===== config.mk =====
export PLATFORM = asap7
export DESIGN_NAME = mem_port_arbiter
export DESIGN_NICKNAME = d
export VERILOG_FILES = /design/src/rtl/rv32i_types.sv /design/src/rtl/mem_port_arbiter_req_slot.sv /design/src/rtl/mem_port_arbiter.sv
export SDC_FILE = /design/constraint.sdc
export NUM_CORES = 1
export LEC_CHECK = 0
export BUFFER_PORTS_ARGS = -buffer_cell BUFx2_ASAP7_75t_R
export CORE_MARGIN = 2.5
export CORE_UTILIZATION = 55
export CORNER = BC
export DETAILED_ROUTE_END_ITERATION = 8
export GPL_ROUTABILITY_DRIVEN = 0
export MAX_ROUTING_LAYER = M5
export PLACE_DENSITY = 0.82
export SLEW_MARGIN = 20
export SYNTH_ARGS = -nofsm -noshare
export SYNTH_HDL_FRONTEND = slang
export SYNTH_SLANG_ARGS = --single-unit
export TNS_END_PERCENT = 5

===== constraint.sdc =====
# times in ps, capacitances in fF
create_clock -name clk -period 250 [get_ports clk]
set_input_delay 25 -clock clk [delete_from_list [all_inputs] [get_ports clk]]
set_output_delay 25 -clock clk [all_outputs]
set_load 0.5 [all_outputs]

===== src/rtl/rv32i_types.sv =====
`default_nettype none
// ============================================================================
// Package     : rv32i_types
// Description : Shared types for the memory port arbiter. Holds the request
//               record stored in each pending slot, the arbiter state
//               encoding and a helper that turns a cpu-side request into
//               the word-aligned command driven onto the shared memory port.
// Revision    : 1.0 - initial release
// ============================================================================
package rv32i_types;

  // One memory request as seen on either cpu channel.
  typedef struct packed {
    logic [31:0] addr;
    logic [3:0]  rmask;
    logic [3:0]  wmask;
    logic [31:0] wdata;
  } mem_req_t;

  typedef enum logic [1:0] {
    IDLE  = 2'd0,
    SRV_I = 2'd1,
    SRV_D = 2'd2
  } arb_state_t;

  localparam int unsigned C_STREAK_W = 4;

  // Memory-side view of a request: the address is word aligned, and a
  // store (nonzero wmask) suppresses the read mask entirely. Write data is
  // only carried for stores so reads present a clean all-zero wdata.
  function automatic mem_req_t to_mem_cmd(input mem_req_t req);
    mem_req_t cmd;
    cmd      = '0;
    cmd.addr = {req.addr[31:2], 2'b00};
    if (|req.wmask) begin
      cmd.wmask = req.wmask;
      cmd.wdata = req.wdata;
    end else begin
      cmd.rmask = req.rmask;
    end
    return cmd;
  endfunction

endpackage
`default_nettype wire


===== src/rtl/mem_port_arbiter_req_slot.sv =====
`default_nettype none
// ============================================================================
// Module      : req_slot
// Description : Single-entry pending register for one cpu channel. The entry
//               stays valid from capture until its memory response pulses,
//               covering both the waiting and the in-flight phase.
// Ports       : clk        - clock
//               rst        - asynchronous reset, active low
//               req_i      - channel presents a request this cycle
//               req_data_i - request contents
//               done_i     - response pulse for this channel's transaction
//               valid_o    - entry occupied
//               capture_o  - request is being accepted at this edge
//               drop_o     - request arrived while occupied and not finishing
//               data_o     - stored request
// Revision    : 1.0 - initial release
// ============================================================================
module req_slot
  import rv32i_types::*;
(
  input  logic     clk,
  input  logic     rst,
  input  logic     req_i,
  input  mem_req_t req_data_i,
  input  logic     done_i,
  output logic     valid_o,
  output logic     capture_o,
  output logic     drop_o,
  output mem_req_t data_o
);

  logic     valid_q, valid_d;
  mem_req_t data_q,  data_d;

  // A completing entry frees in the same edge, so a back-to-back request on
  // the response cycle is accepted without a gap.
  assign capture_o = req_i && (!valid_q || done_i);
  assign drop_o    = req_i && valid_q && !done_i;

  always_comb begin
    valid_d = valid_q;
    data_d  = data_q;
    if (capture_o) begin
      valid_d = 1'b1;
      data_d  = req_data_i;
    end else if (done_i) begin
      valid_d = 1'b0;
    end
  end

  always_ff @(posedge clk or negedge rst) begin
    if (!rst) begin
      valid_q <= 1'b0;
      data_q  <= '0;
    end else begin
      valid_q <= valid_d;
      data_q  <= data_d;
    end
  end

  assign valid_o = valid_q;
  assign data_o  = data_q;

endmodule
`default_nettype wire


===== src/rtl/mem_port_arbiter.sv =====
`default_nettype none
// ============================================================================
// Module      : mem_port_arbiter
// Description : Serialises the cpu imem and dmem request channels onto one
//               shared multi-cycle memory port. Requests are latched so the
//               cpu may drop them after a single cycle; arbitration favours
//               one channel with a streak limit that protects the other.
// Ports       : clk, rst (async, active low)
//               imem_addr/rmask in, imem_rdata/resp out
//               dmem_addr/rmask/wmask/wdata in, dmem_rdata/resp out
//               mem_addr/rmask/wmask/wdata out (registered), mem_rdata/resp in
// Revision    : 1.0 - initial release
// ============================================================================
module mem_port_arbiter
  import rv32i_types::*;
#(
  parameter bit          DMEM_FIRST = 1'b1,
  parameter int unsigned MAX_STREAK = 4      // legal 1..15
) (
  input  logic        clk,
  input  logic        rst,
  input  logic [31:0] imem_addr,
  input  logic [3:0]  imem_rmask,
  output logic [31:0] imem_rdata,
  output logic        imem_resp,
  input  logic [31:0] dmem_addr,
  input  logic [3:0]  dmem_rmask,
  input  logic [3:0]  dmem_wmask,
  input  logic [31:0] dmem_wdata,
  output logic [31:0] dmem_rdata,
  output logic        dmem_resp,
  output logic [31:0] mem_addr,
  output logic [3:0]  mem_rmask,
  output logic [3:0]  mem_wmask,
  output logic [31:0] mem_wdata,
  input  logic [31:0] mem_rdata,
  input  logic        mem_resp
);

  localparam logic [C_STREAK_W-1:0] C_MAX_STREAK = C_STREAK_W'(MAX_STREAK);
  localparam logic                  C_PRIO_DMEM  = DMEM_FIRST;

  arb_state_t            state_q,  state_d;
  logic [C_STREAK_W-1:0] streak_q, streak_d;
  mem_req_t              mem_q,    mem_d;

  mem_req_t w_imem_in, w_dmem_in;
  mem_req_t w_imem_slot, w_dmem_slot;
  logic     w_imem_req, w_dmem_req;
  logic     w_imem_valid, w_dmem_valid;
  logic     w_imem_capture, w_dmem_capture;
  logic     w_imem_drop, w_dmem_drop;
  logic     w_arbitrate;
  logic     w_cand_imem, w_cand_dmem;
  mem_req_t w_imem_cand, w_dmem_cand;
  logic     grant_dmem;

  assign w_imem_req = |imem_rmask;
  assign w_dmem_req = (|dmem_rmask) || (|dmem_wmask);

  assign w_imem_in = '{addr: imem_addr, rmask: imem_rmask, wmask: 4'h0, wdata: 32'h0};
  assign w_dmem_in = '{addr: dmem_addr, rmask: dmem_rmask, wmask: dmem_wmask, wdata: dmem_wdata};

  assign imem_resp  = mem_resp && (state_q == SRV_I);
  assign dmem_resp  = mem_resp && (state_q == SRV_D);
  assign imem_rdata = mem_rdata;
  assign dmem_rdata = mem_rdata;

  req_slot u_imem_slot (
    .clk        (clk),
    .rst        (rst),
    .req_i      (w_imem_req),
    .req_data_i (w_imem_in),
    .done_i     (imem_resp),
    .valid_o    (w_imem_valid),
    .capture_o  (w_imem_capture),
    .drop_o     (w_imem_drop),
    .data_o     (w_imem_slot)
  );

  req_slot u_dmem_slot (
    .clk        (clk),
    .rst        (rst),
    .req_i      (w_dmem_req),
    .req_data_i (w_dmem_in),
    .done_i     (dmem_resp),
    .valid_o    (w_dmem_valid),
    .capture_o  (w_dmem_capture),
    .drop_o     (w_dmem_drop),
    .data_o     (w_dmem_slot)
  );

  // A new grant can only be issued when the port is free or its current
  // transaction finishes this cycle.
  assign w_arbitrate = (state_q == IDLE) || mem_resp;

  // Slot entries count as candidates unless they are the in-flight one (which
  // is completing whenever we arbitrate). Requests captured at this edge
  // bypass the slot so an idle port is driven on the very next cycle.
  assign w_cand_imem = (w_imem_valid && (state_q != SRV_I)) || w_imem_capture;
  assign w_cand_dmem = (w_dmem_valid && (state_q != SRV_D)) || w_dmem_capture;
  assign w_imem_cand = w_imem_capture ? w_imem_in : w_imem_slot;
  assign w_dmem_cand = w_dmem_capture ? w_dmem_in : w_dmem_slot;

  always_comb begin
    state_d    = state_q;
    streak_d   = streak_q;
    mem_d      = mem_q;
    grant_dmem = 1'b0;
    if (w_arbitrate) begin
      if (w_cand_imem && w_cand_dmem) begin
        // Contention: the streak limit hands one grant to the waiting side.
        if (streak_q == C_MAX_STREAK) begin
          grant_dmem = !C_PRIO_DMEM;
          streak_d   = '0;
        end else begin
          grant_dmem = C_PRIO_DMEM;
          streak_d   = streak_q + 1'b1;
        end
      end else begin
        grant_dmem = w_cand_dmem;
        streak_d   = '0;
      end

      if (w_cand_imem || w_cand_dmem) begin
        state_d = grant_dmem ? SRV_D : SRV_I;
        mem_d   = to_mem_cmd(grant_dmem ? w_dmem_cand : w_imem_cand);
      end else begin
        state_d = IDLE;
        mem_d   = '0;
      end
    end
  end

  always_ff @(posedge clk or negedge rst) begin
    if (!rst) begin
      state_q  <= IDLE;
      streak_q <= '0;
      mem_q    <= '0;
    end else begin
      state_q  <= state_d;
      streak_q <= streak_d;
      mem_q    <= mem_d;
    end
  end

  assign mem_addr  = mem_q.addr;
  assign mem_rmask = mem_q.rmask;
  assign mem_wmask = mem_q.wmask;
  assign mem_wdata = mem_q.wdata;

`ifndef SYNTHESIS
  // Protocol checks on the cpu and memory sides.
  a_imem_no_drop: assert property (@(posedge clk) disable iff (!rst) !w_imem_drop)
    else $error("imem request while slot busy was dropped");
  a_dmem_no_drop: assert property (@(posedge clk) disable iff (!rst) !w_dmem_drop)
    else $error("dmem request while slot busy was dropped");
  a_no_idle_resp: assert property (@(posedge clk) disable iff (!rst) !(mem_resp && state_q == IDLE))
    else $error("mem_resp while no transaction in flight");
`endif

endmodule
`default_nettype wire


==> impl_results.md, run 1 <==
- Crit path launch type: flip-flop
- CP bufs+invs: 2
- Endpoints failing setup: 0
- Final WL: slightly above 4000 um
- CP required: roughly 300 ps
- Drt first-iter violations: between 300 and 400
- Cells after synthesis: 1111
- RSZ-0062 raised after global routing: yes
- Vias in the first global route: 11500
- Fillers: around 1400
- Mean Syn Cell Area: between 0.1 and 0.15 um2
- Area Growth Syn to Fin: 24.8%
- Detailed placement HPWL: ~2800 um
- I/O Buffers: between 150 and 200
- Peak per-stage delay on the critical path: approximately 49 ps
- Fin Setup TNS: 0 ps
- Skew-Pair Late Insertion Delay: 71 ps
- Initial DRT Pass Iterations: 4
- Reg2reg setup slack: between 4 and 5 ps
- Tmin final: around 250 ps
- GRT Util Overall: roughly 13%
- WHS: between 2 and 2.5 ps
- Synth area leaders: DFFASRHQNx1 52%, BUFx2 6.6%, INVx1 5.2%
- Synth Warn #: 1
- Crit share post-route: a little over nine tenths
- Core area: 285 um2
- Worst path cell trace: INVx1 > AND5x1 > AOI22x1 > BUFx6f > AO221x1 > OA21x2 > OAI22x1
- Class of the most critical setup path: flip-flop to flip-flop
- Maximum root-to-sink buffer count: 3
- Maximum fanout along the worst path: 33
- Synth area leader: DFFASRHQNx1
- Commonest cells after routing, fill and taps aside: 368 x BUFx2, 218 x DFFASRHQNx1, 218 x TIEHIx1, 191 x INVx1, 79 x AO21x1
- Largest net degree at the start of global routing: 52
- Status: finished clean
- Share of cells above drive strength 1: 35.1%
- Worst R2R End: mem_wdata[19]
- Total CTS buffers: 25
- Worst vdd ir: about 13000 uV
- Placed instance count: between 1500 and 2000
- DRC: 0
- Via count: approximately 12000
- Mapped Area: 160 um2
- Worst reg-to-reg path cell count: 7
- Flops & latches, synth: roughly 220
- Final Hold Viols: 0
- Final net count: approximately 1800
- Leak pwr: around 90 nW
- Antenna Cells: 0
- IO Count: roughly 280
- Slew Viols, Final: 0
- Clock transition at path regs: approximately 12 ps
- Global-route wire length before repair: between 6000 and 7000 um
- Fmax: between 4000 and 5000 MHz
- Worst R2R Start: streak_q[2]
- Commonest non-fill, non-tap cell in the layout: BUFx2
- Initial Util: between 50% and 60%
- Synth cell types: 32
- Top cell type's share of synthesized area: a little over 50%
- ANT nets after route: 0
- GRT Residual Overflow: 0
- CP top delay family: compound AO/OA/AOI/OAI gates
- Max Cap Viol: 0
- Sequential-to-total area share from yosys stat: 51.6%
- H-Tree Depth: 1
- Vias/cell: between 7 and 8
- Actual slew at the worst max-slew pin: between 150 and 200 ps
- # clock sinks: between 200 and 250
- Avg WL per Cell: about 2.3 um
- Slew HR: between 30 and 40%
- Hold crit path type: input port to async pin
- CP max-delay cell: DFFASRHQNx1
- Clk root buf: BUFx4
- CTS tree: done
- Layout Skew: ~4.4 ps
- Die Width: 22.1 um
- Die H: ~22 um
- Crit. End Element: flip-flop
- Worst EP arrival: around 300 ps
- Die area: 487 um2
- Power Dens Cells: around 34000 mW/mm2
- Post-Layout Cell Count: 1750
- Rows: 62
## metal layers
layer / GRT usage [%] / wire length, um / up-vias
M1: - / - / 4460
M2: 20.3 / 1220 / 6589
M3: 20.3 / 1970 / 1044
M4: 3.77 / 626 / 273
M5: 3.71 / 276 / 0
M6: - / 0 / 0
M7: - / 0 / -
## sequential cells by signal (all words and copies together) (netlist names), 2 cells and up
name and flops:
state_q 2, u_imem_slot.data_o 70, mem_rmask 4, mem_wdata 32
u_dmem_slot.data_o 70, streak_q 4, mem_addr 30, mem_wmask 4
## worst max-delay path by stage
| stage | slack [ps] | from | endpoint | depth (start not counted) |
|---|---|---|---|---|
| 2_1_floorplan | 16 | state_q[1] | mem_wdata[10] | 9 |
| 3_3_place_gp | 15 | dmem_rmask[0] | mem_addr[12] | 8 |
| 3_5_place_dp | 13 | state_q[1] | mem_wdata[14] | 8 |
| 4_1_cts | 10 | state_q[0] | mem_addr[6] | 7 |
| 5_1_grt | -0.1 | streak_q[2] | mem_wdata[18] | 7 |
| 6_report | 4 | streak_q[2] | mem_wdata[19] | 7 |
## synthesized netlist by cell type (all sizes together)
master	count
AO21	81
DFFASRHQN	218
OAI22	33
NAND2	4
OAI21	39
TIEHI	1
TIELO	1
AO221	32
OA222	1
AOI22	1
AND5	1
AO31	2
OA21	74
OR2	1
AND4	41
AND2	37
NOR2	38
OR4	8
INV	191
BUF	151
OR3	68
OA31	2
AO211	1
AO32	7
AO22	36
AND3	39
OA22	1
AOI21	2
## per-stage QoR
step | setup WS (ps) | power [mW] | cell area, um2 | util, %
after floorplan | 16.1 | 5.11 | 170 | -
after global placement | 15.1 | 5.67 | 180 | 63.3
after detailed placement | 12.9 | 5.73 | 180 | 63.3
after CTS | 9.72 | 6.82 | 199 | 70.0
after global routing | -0.114 | 7.06 | 200 | 70.1
final | 4.46 | 6.84 | 200 | 70.1
## report_power, final
group          internal [mW]  switching (mW)  leakage (nW)
clock                  0.604           0.443          5.11
sequential              2.11           0.280          25.3
combinational           1.72            1.68          60.1
total                   4.44            2.40          90.5
## repair_timing
item                                    in CTS  in global routing
gates resized for setup                      0                  1
endpoints found under the hold margin      157                  3
hold buffers                               179                  3
endpoints found under the setup margin       0                 16
setup buffers                                0                  1
## cell families (layout without fill, tap and decap cells)
family / after synthesis / after routing / share of synthesized area (%)
DFF: 218 / 218 / 51.6
AOI/OAI and AO/OA: 312 / 312 / 22.5
and+or+nand+nor: 237 / 237 / 13.5
other: 2 / 220 / 0.0547
buffers and inverters: 342 / 639 / 12.3
## area by class of cell
type                    count  area, um2  share of cell area [%]
repair buffers            407       31.6                    15.8
clock buffers              41       6.09                    3.05
flip-flops and latches    218       82.6                    41.4
multi-input cells         549       57.7                    28.9
tie cells                 220       9.62                    4.82
inverters                 191       8.35                    4.18
well taps                 124       3.62                    1.81
## worst register-to-register path, stage delays in order, from the launching register on
cell and delay, ps:
DFFASRHQNx1 49, INVx1 20, AND5x1 35, AOI22x1 31, BUFx6f 31, AO221x1 41
OA21x2 14, OAI22x1 10
Note: power is estimated with default switching activity, not from simulation.
==> run 2, diff against run 1 <==
CORE_UTILIZATION = 29   (was 55)
PLACE_DENSITY = not set   (was 0.82)
==> run 2 against run 1 <==
Effect of this change: largest power group unchanged; worst hold slack gained 0.34 ps; clock power is essentially flat; total power shrank 0.11%.
==> impl_results.md, run 2 (synthesized netlist as in run 1, its figures left out) <==
- Actual slew at the worst max-slew pin: 104 ps (-92.0 ps)
- H-Tree Depth: 1 (unchanged)
- FF/Latch Area: 82.6 um2 (unchanged)
- Max Cap Viol: 0 (unchanged)
- Initial Util: 29.4% (-27 points)
- Fin Setup TNS: 0 ps (unchanged)
- Detailed placement HPWL: 2860 um (+3.5%)
- Multi-input logic area: 57.7 um2 (-0.10%)
- Power Dens Cells: 34700 mW/mm2 (+1.4%)
- Status: finished clean
- Tmin final: 246 ps (+0.945 ps)
- GRT Util Overall: 8.02% (-4.8 points)
- M3 WL: 2010 um (+2.1%)
- Leak pwr: 88.9 nW (-1.7%)
- Rows: 86 (+39%)
- M2 wire length: 1530 um (+25%)
- Avg WL per Cell: 2.47 um (+5.6%)
- Setup bufs post-CTS: 0 (unchanged)
- Core area: 544 um2 (+91%)
- IO Count: 281 (unchanged)
- Crit. End Element: flip-flop
- Fmax: 4060 MHz (-0.38%)
- Final WL: 4270 um (+4.4%)
- Total CTS buffers: 14 (-44%)
- Largest net degree at the start of global routing: 52 (unchanged)
- DRC: 0 (unchanged)
- Hold path depth: 4
- ANT nets after route: 0 (unchanged)
- Class of the most critical setup path: flip-flop to flip-flop
- Hold crit path type: input port to flip-flop
- Worst vdd ir: 7810 uV (-40%)
- Maximum fanout along the worst path: 40 (+21%)
- CP required: 298 ps (-7 ps)
- Crit share post-route: 98.6% (+0.38 points)
- Worst path cell trace: INVx1 > OA31x2 > BUFx24 > OAI21x1 > AND4x1 > AO21x1 > AO22x1
- WHS: 2.77 ps (+0.336 ps)
- Area Growth Syn to Fin: 23.0%
- Share of cells above drive strength 1: 32.3% (-2.8 points)
- GRT Residual Overflow: 0 (unchanged)
- Vias in the first global route: 11000 (-4.1%)
- I/O Buffers: 178 (unchanged)
- CTS tree: done
- Die H: 28.5 um (+29%)
- Die Width: 28.5 um (+29%)
- Via count: 12000 (-3.0%)
- Fin util: 36.2% (-34 points)
- Layout Skew: 5.36 ps (+0.958 ps)
- RSZ-0062 raised after global routing: no
- Final Hold Viols: 0 (unchanged)
- Die area: 812 um2 (+67%)
- Clk root buf: BUFx8
- CP max-delay cell: DFFASRHQNx1
- Worst EP arrival: 294 ps (-6 ps)
- Global-route wire length before repair: 6360 um (+1.7%)
- Maximum root-to-sink buffer count: 3 (unchanged)
- Drt first-iter violations: 293 (-9.3%)
- Antenna Cells: 0 (unchanged)
- Highest metal used: M5
- # clock sinks: 218 (unchanged)
- Endpoints failing setup: 0 (unchanged)
- Initial DRT Pass Iterations: 4 (unchanged)
- M4 Wirelength: 484 um (-23%)
- Fillers: 2510 (+82%)
- Final net count: 1693 (-3.5%)
- Commonest non-fill, non-tap cell in the layout: BUFx2
- Tot Pwr: 6.83 mW (-0.11%)
- Clock transition at path regs: 14 ps (+2 ps)
- Slew HR: 67.4% (+29 points)
- Peak per-stage delay on the critical path: 43 ps (-6 ps)
- Crit path launch type: flip-flop
- Slew Viols, Final: 0 (unchanged)
- Worst reg-to-reg path cell count: 7 (unchanged)
- Vias/cell: 6.94 (-1.8%)
- Skew-Pair Late Insertion Delay: 64 ps (-7 ps)
- Commonest cells after routing, fill and taps aside: 310 x BUFx2, 218 x DFFASRHQNx1, 218 x TIEHIx1, 190 x INVx1, 79 x AO21x1
==> run 2: changes by cell type in the layout (fill, tap and decap cells not counted), sizes merged <==
cell	previous run	this run
BUF	448	374
INV	191	197
==> run 2: what timing repair did <==
action | CTS | global route
setup endpoints to repair | 0 | 11
resized for setup | 0 | 1
hold buffers | 129 | 3
hold endpoints to repair | 125 | 6
==> run 2: metal layers <==
layer	vias up	global-route usage, %
M1	4330	-
M2	6698	13.6
M3	733	12.3
M4	239	2.15
M5	0	1.93
M6	0	-
M7	-	-
==> run 2: final cells by class <==
cell class / count / share of cell area, %
multi-input combinational: 549 / 29.3
tap: 172 / 2.55
clock inverter: 6 / 0.245
inverter: 191 / 4.25
timing repair buffer: 356 / 14.3
tie: 220 / 4.89
clock buffer: 18 / 2.50
sequential: 218 / 42.0
==> run 2: stage by stage <==
| stage | cell area [um2] | cells | setup WS (ps) |
|---|---|---|---|
| finish | 197 | 1730 | 3.51 |
| global route | 197 | 1730 | 0.0966 |
| CTS | 197 | 1727 | 13.0 |
| detailed placement | 182 | 1574 | 4.87 |
| global placement | 182 | 1574 | 7.39 |
| floorplan | 170 | 1329 | 16.1 |
==> run 2: final timing paths <==
check,slack [ps],end,start
setup / recovery,4,mem_addr[24],state_q[0]
hold / removal,3,u_imem_slot.data_o[45],imem_addr[5]
setup reg to reg,4,mem_addr[24],state_q[0]
hold reg to reg,39,mem_wdata[0],mem_wdata[0]
max in group asynchronous,203,mem_addr[26],rst
min in group asynchronous,9,mem_wdata[18],rst
==> run 2: where the power goes <==
group | internal [mW] | switching (mW) | total, mW
combinational | 1.70 | 1.70 | 3.40
clock | 0.562 | 0.495 | 1.06
sequential | 2.11 | 0.264 | 2.37
==> run 2: worst max-delay path, delay by kind of cell, from the launching register on <==
kind                   cells  cell delay [ps]
AO/OA/AOI/OAI              4               85
buffers and inverters      2               44
flip-flops                 1               43
AND/OR/NAND/NOR            1               27
==> run 3, diff against run 2 <==
--- a/config.mk
+++ b/config.mk
@@ -13,4 +13,5 @@
 export GPL_ROUTABILITY_DRIVEN = 0
 export MAX_ROUTING_LAYER = M5
+export PLACE_DENSITY_LB_ADDON = 0.3
 export SLEW_MARGIN = 20
 export SYNTH_ARGS = -nofsm -noshare
==> constraint.sdc (replaced) <==
# times in ps, capacitances in fF
create_clock -name clk -period 250 [get_ports clk]
set_input_delay 25 -clock clk [delete_from_list [all_inputs] [get_ports clk]]
set_output_delay 25 -clock clk [all_outputs]
set_load 10 [all_outputs]
==> run 3 against run 2 <==
Effect of this change: flip-flop and latch count is the same; register-to-register slack improved by 6 ps; total power rose by 11%; global-route usage is 0.098 points higher; via count up 0.49%; critical endpoint is now mem_wdata[18].
==> impl_results.md, run 3 (synthesized netlist as in run 1, its figures left out) <==
- Final WL: 4340 um (+1.6%)
- Detailed placement HPWL: 2930 um (+2.6%)
- Power Dens Cells: 38300 mW/mm2 (+10%)
- Crit. End Element: flip-flop
- FF/Latch Area: 82.6 um2 (unchanged)
- Status: finished clean
- Tmin final: 240 ps (-6.28 ps)
- Total CTS buffers: 14 (unchanged)
- Worst EP arrival: 285 ps (-9 ps)
- Slew HR: 47.4% (-20 points)
- Die Width: 28.5 um (unchanged)
- H-Tree Depth: 1 (unchanged)
- Class of the most critical setup path: flip-flop to flip-flop
- Max Cap Viol: 0 (unchanged)
- Internal Power: 4.37 mW (-0.11%)
- Core area: 544 um2 (unchanged)
- WHS: 1.82 ps (-0.948 ps)
- Die area: 812 um2 (unchanged)
- Worst vdd ir: 6830 uV (-13%)
- Global-route wire length before repair: 6440 um (+1.4%)
- Initial Util: 29.4% (unchanged)
- Switching Power: 3.20 mW (+30%)
- I/O Buffers: 178 (unchanged)
- Fin Setup TNS: 0 ps (unchanged)
- IO Count: 281 (unchanged)
- Final Hold Viols: 0 (unchanged)
- Initial DRT Pass Iterations: 4 (unchanged)
- Drt first-iter violations: 337 (+15%)
- Rows: 86 (unchanged)
- Reg power frac: 31.4% (-3.3 points)
- Combinational share of power: 54.9% (+5.1 points)
- GRT Util Overall: 8.11% (+0.098 points)
- RSZ-0062 raised after global routing: no
- Largest net degree at the start of global routing: 62 (+19%)
- Final net count: 1704 (+0.65%)
- Leak pwr: 89.2 nW (+0.26%)
- Endpoints failing setup: 0 (unchanged)
- Die H: 28.5 um (unchanged)
- Clk pwr share: 13.7% (-1.8 points)
- CTS tree: done
- Actual slew at the worst max-slew pin: 168 ps (+63.8 ps)
- Fmax: 4160 MHz (+2.6%)
- CP required: 295 ps (-3 ps)
- Fillers: 2617 (+4.3%)
- Clock transition at path regs: 21 ps (+8 ps)
- Skew-Pair Late Insertion Delay: 66 ps (+2 ps)
- Maximum root-to-sink buffer count: 3 (unchanged)
- Vias/cell: 6.93 (about the same)
- # clock sinks: 218 (unchanged)
- ANT nets after route: 0 (unchanged)
- Slew Viols, Final: 0 (unchanged)
- Placed instance count: 1581 (+0.44%)
- Commonest cells after routing, fill and taps aside: 314 x BUFx2, 218 x DFFASRHQNx1, 218 x TIEHIx1, 190 x INVx1, 79 x AO21x1
- Sw Ratio: 42.2% (+6.3 points)
- Share of cells above drive strength 1: 32.7% (+0.39 points)
- Crit path launch type: flip-flop
- Antenna Cells: 0 (unchanged)
- Maximum fanout along the worst path: 31 (-23%)
- Area Growth Syn to Fin: 23.6%
- Layout Skew: 7.01 ps (+1.65 ps)
- Crit share post-route: 96.1% (-2.5 points)
- Vias in the first global route: 11100 (+0.86%)
- Avg WL per Cell: 2.49 um (+1.1%)
- Multi-input logic area: 57.7 um2 (unchanged)
- DRC: 0 (unchanged)
- Hold crit path type: input port to flip-flop
- Commonest non-fill, non-tap cell in the layout: BUFx2
- GRT Residual Overflow: 0 (unchanged)
- Clk root buf: BUFx8
- Via count: 12100 (+0.49%)
- Fin util: 36.3% (+0.18 points)
- Post-Layout Cell Count: 1739 (+0.52%)
## run 3: power groups by stage
stage / clock network (mW) / logic (mW) / registers [mW]
finish: 1.03 / 4.16 / 2.38
global route: 1.08 / 4.33 / 2.40
CTS: 1.05 / 4.17 / 2.38
detailed placement: 0 / 4.11 / 2.41
global placement: 0 / 4.09 / 2.40
floorplan: 0 / 3.55 / 2.38
## run 3: cell type report
type                    count  area share (%)
clock buffers              18            2.40
clock inverters             4           0.406
inverters                 191            4.23
multi-input cells         549            29.2
flip-flops and latches    218            41.8
well taps                 172            2.54
tie cells                 220            4.87
repair buffers            367            14.6
## run 3: worst paths after layout
check	start	slack, ps	to	depth (start not counted)
min	dmem_addr[27]	2	u_dmem_slot.data_o[67]	4
min in group asynchronous	rst	2	u_imem_slot.data_o[9]	3
min reg2reg	mem_wdata[10]	39	mem_wdata[10]	1
max in group asynchronous	rst	184	u_imem_slot.data_o[68]	3
max	state_q[0]	10	mem_wdata[18]	7
max reg2reg	state_q[0]	10	mem_wdata[18]	7
## run 3: routing by layer
metal	wire [um]	part of all wire, %	GRT usage, %
M4	461	11	2.26
M5	217	5.0	1.80
M7	0	0	-
M3	2020	47	12.4
M2	1640	38	13.9
M6	0	0	-
## run 3: worst max-delay path, stage by stage, from the launching register on
cell and delay (ps):
DFFASRHQNx1 44, BUFx3 20, AO31x2 25, AO21x2 33
BUFx4f 25, AO221x1 31, OA21x2 14, OAI22x1 10
## run 3: through the flow
stage / area [um2] / total power, mW / worst slack [ps]
2_1_floorplan: 170 / 5.93 / 16.1
3_3_place_gp: 182 / 6.50 / 9.56
3_5_place_dp: 182 / 6.52 / 8.38
4_1_cts: 198 / 7.60 / 7.43
5_1_grt: 198 / 7.82 / 3.76
6_report: 198 / 7.57 / 9.80
## run 3: what timing repair did
| item | in CTS | in global routing |
|---|---|---|
| endpoints found under the hold margin | 143 | 0 |
| resized for setup | 0 | 4 |
| hold buffers | 135 | 0 |
| setup endpoints to repair | 0 | 33 |
| setup buffers | 0 | 1 |
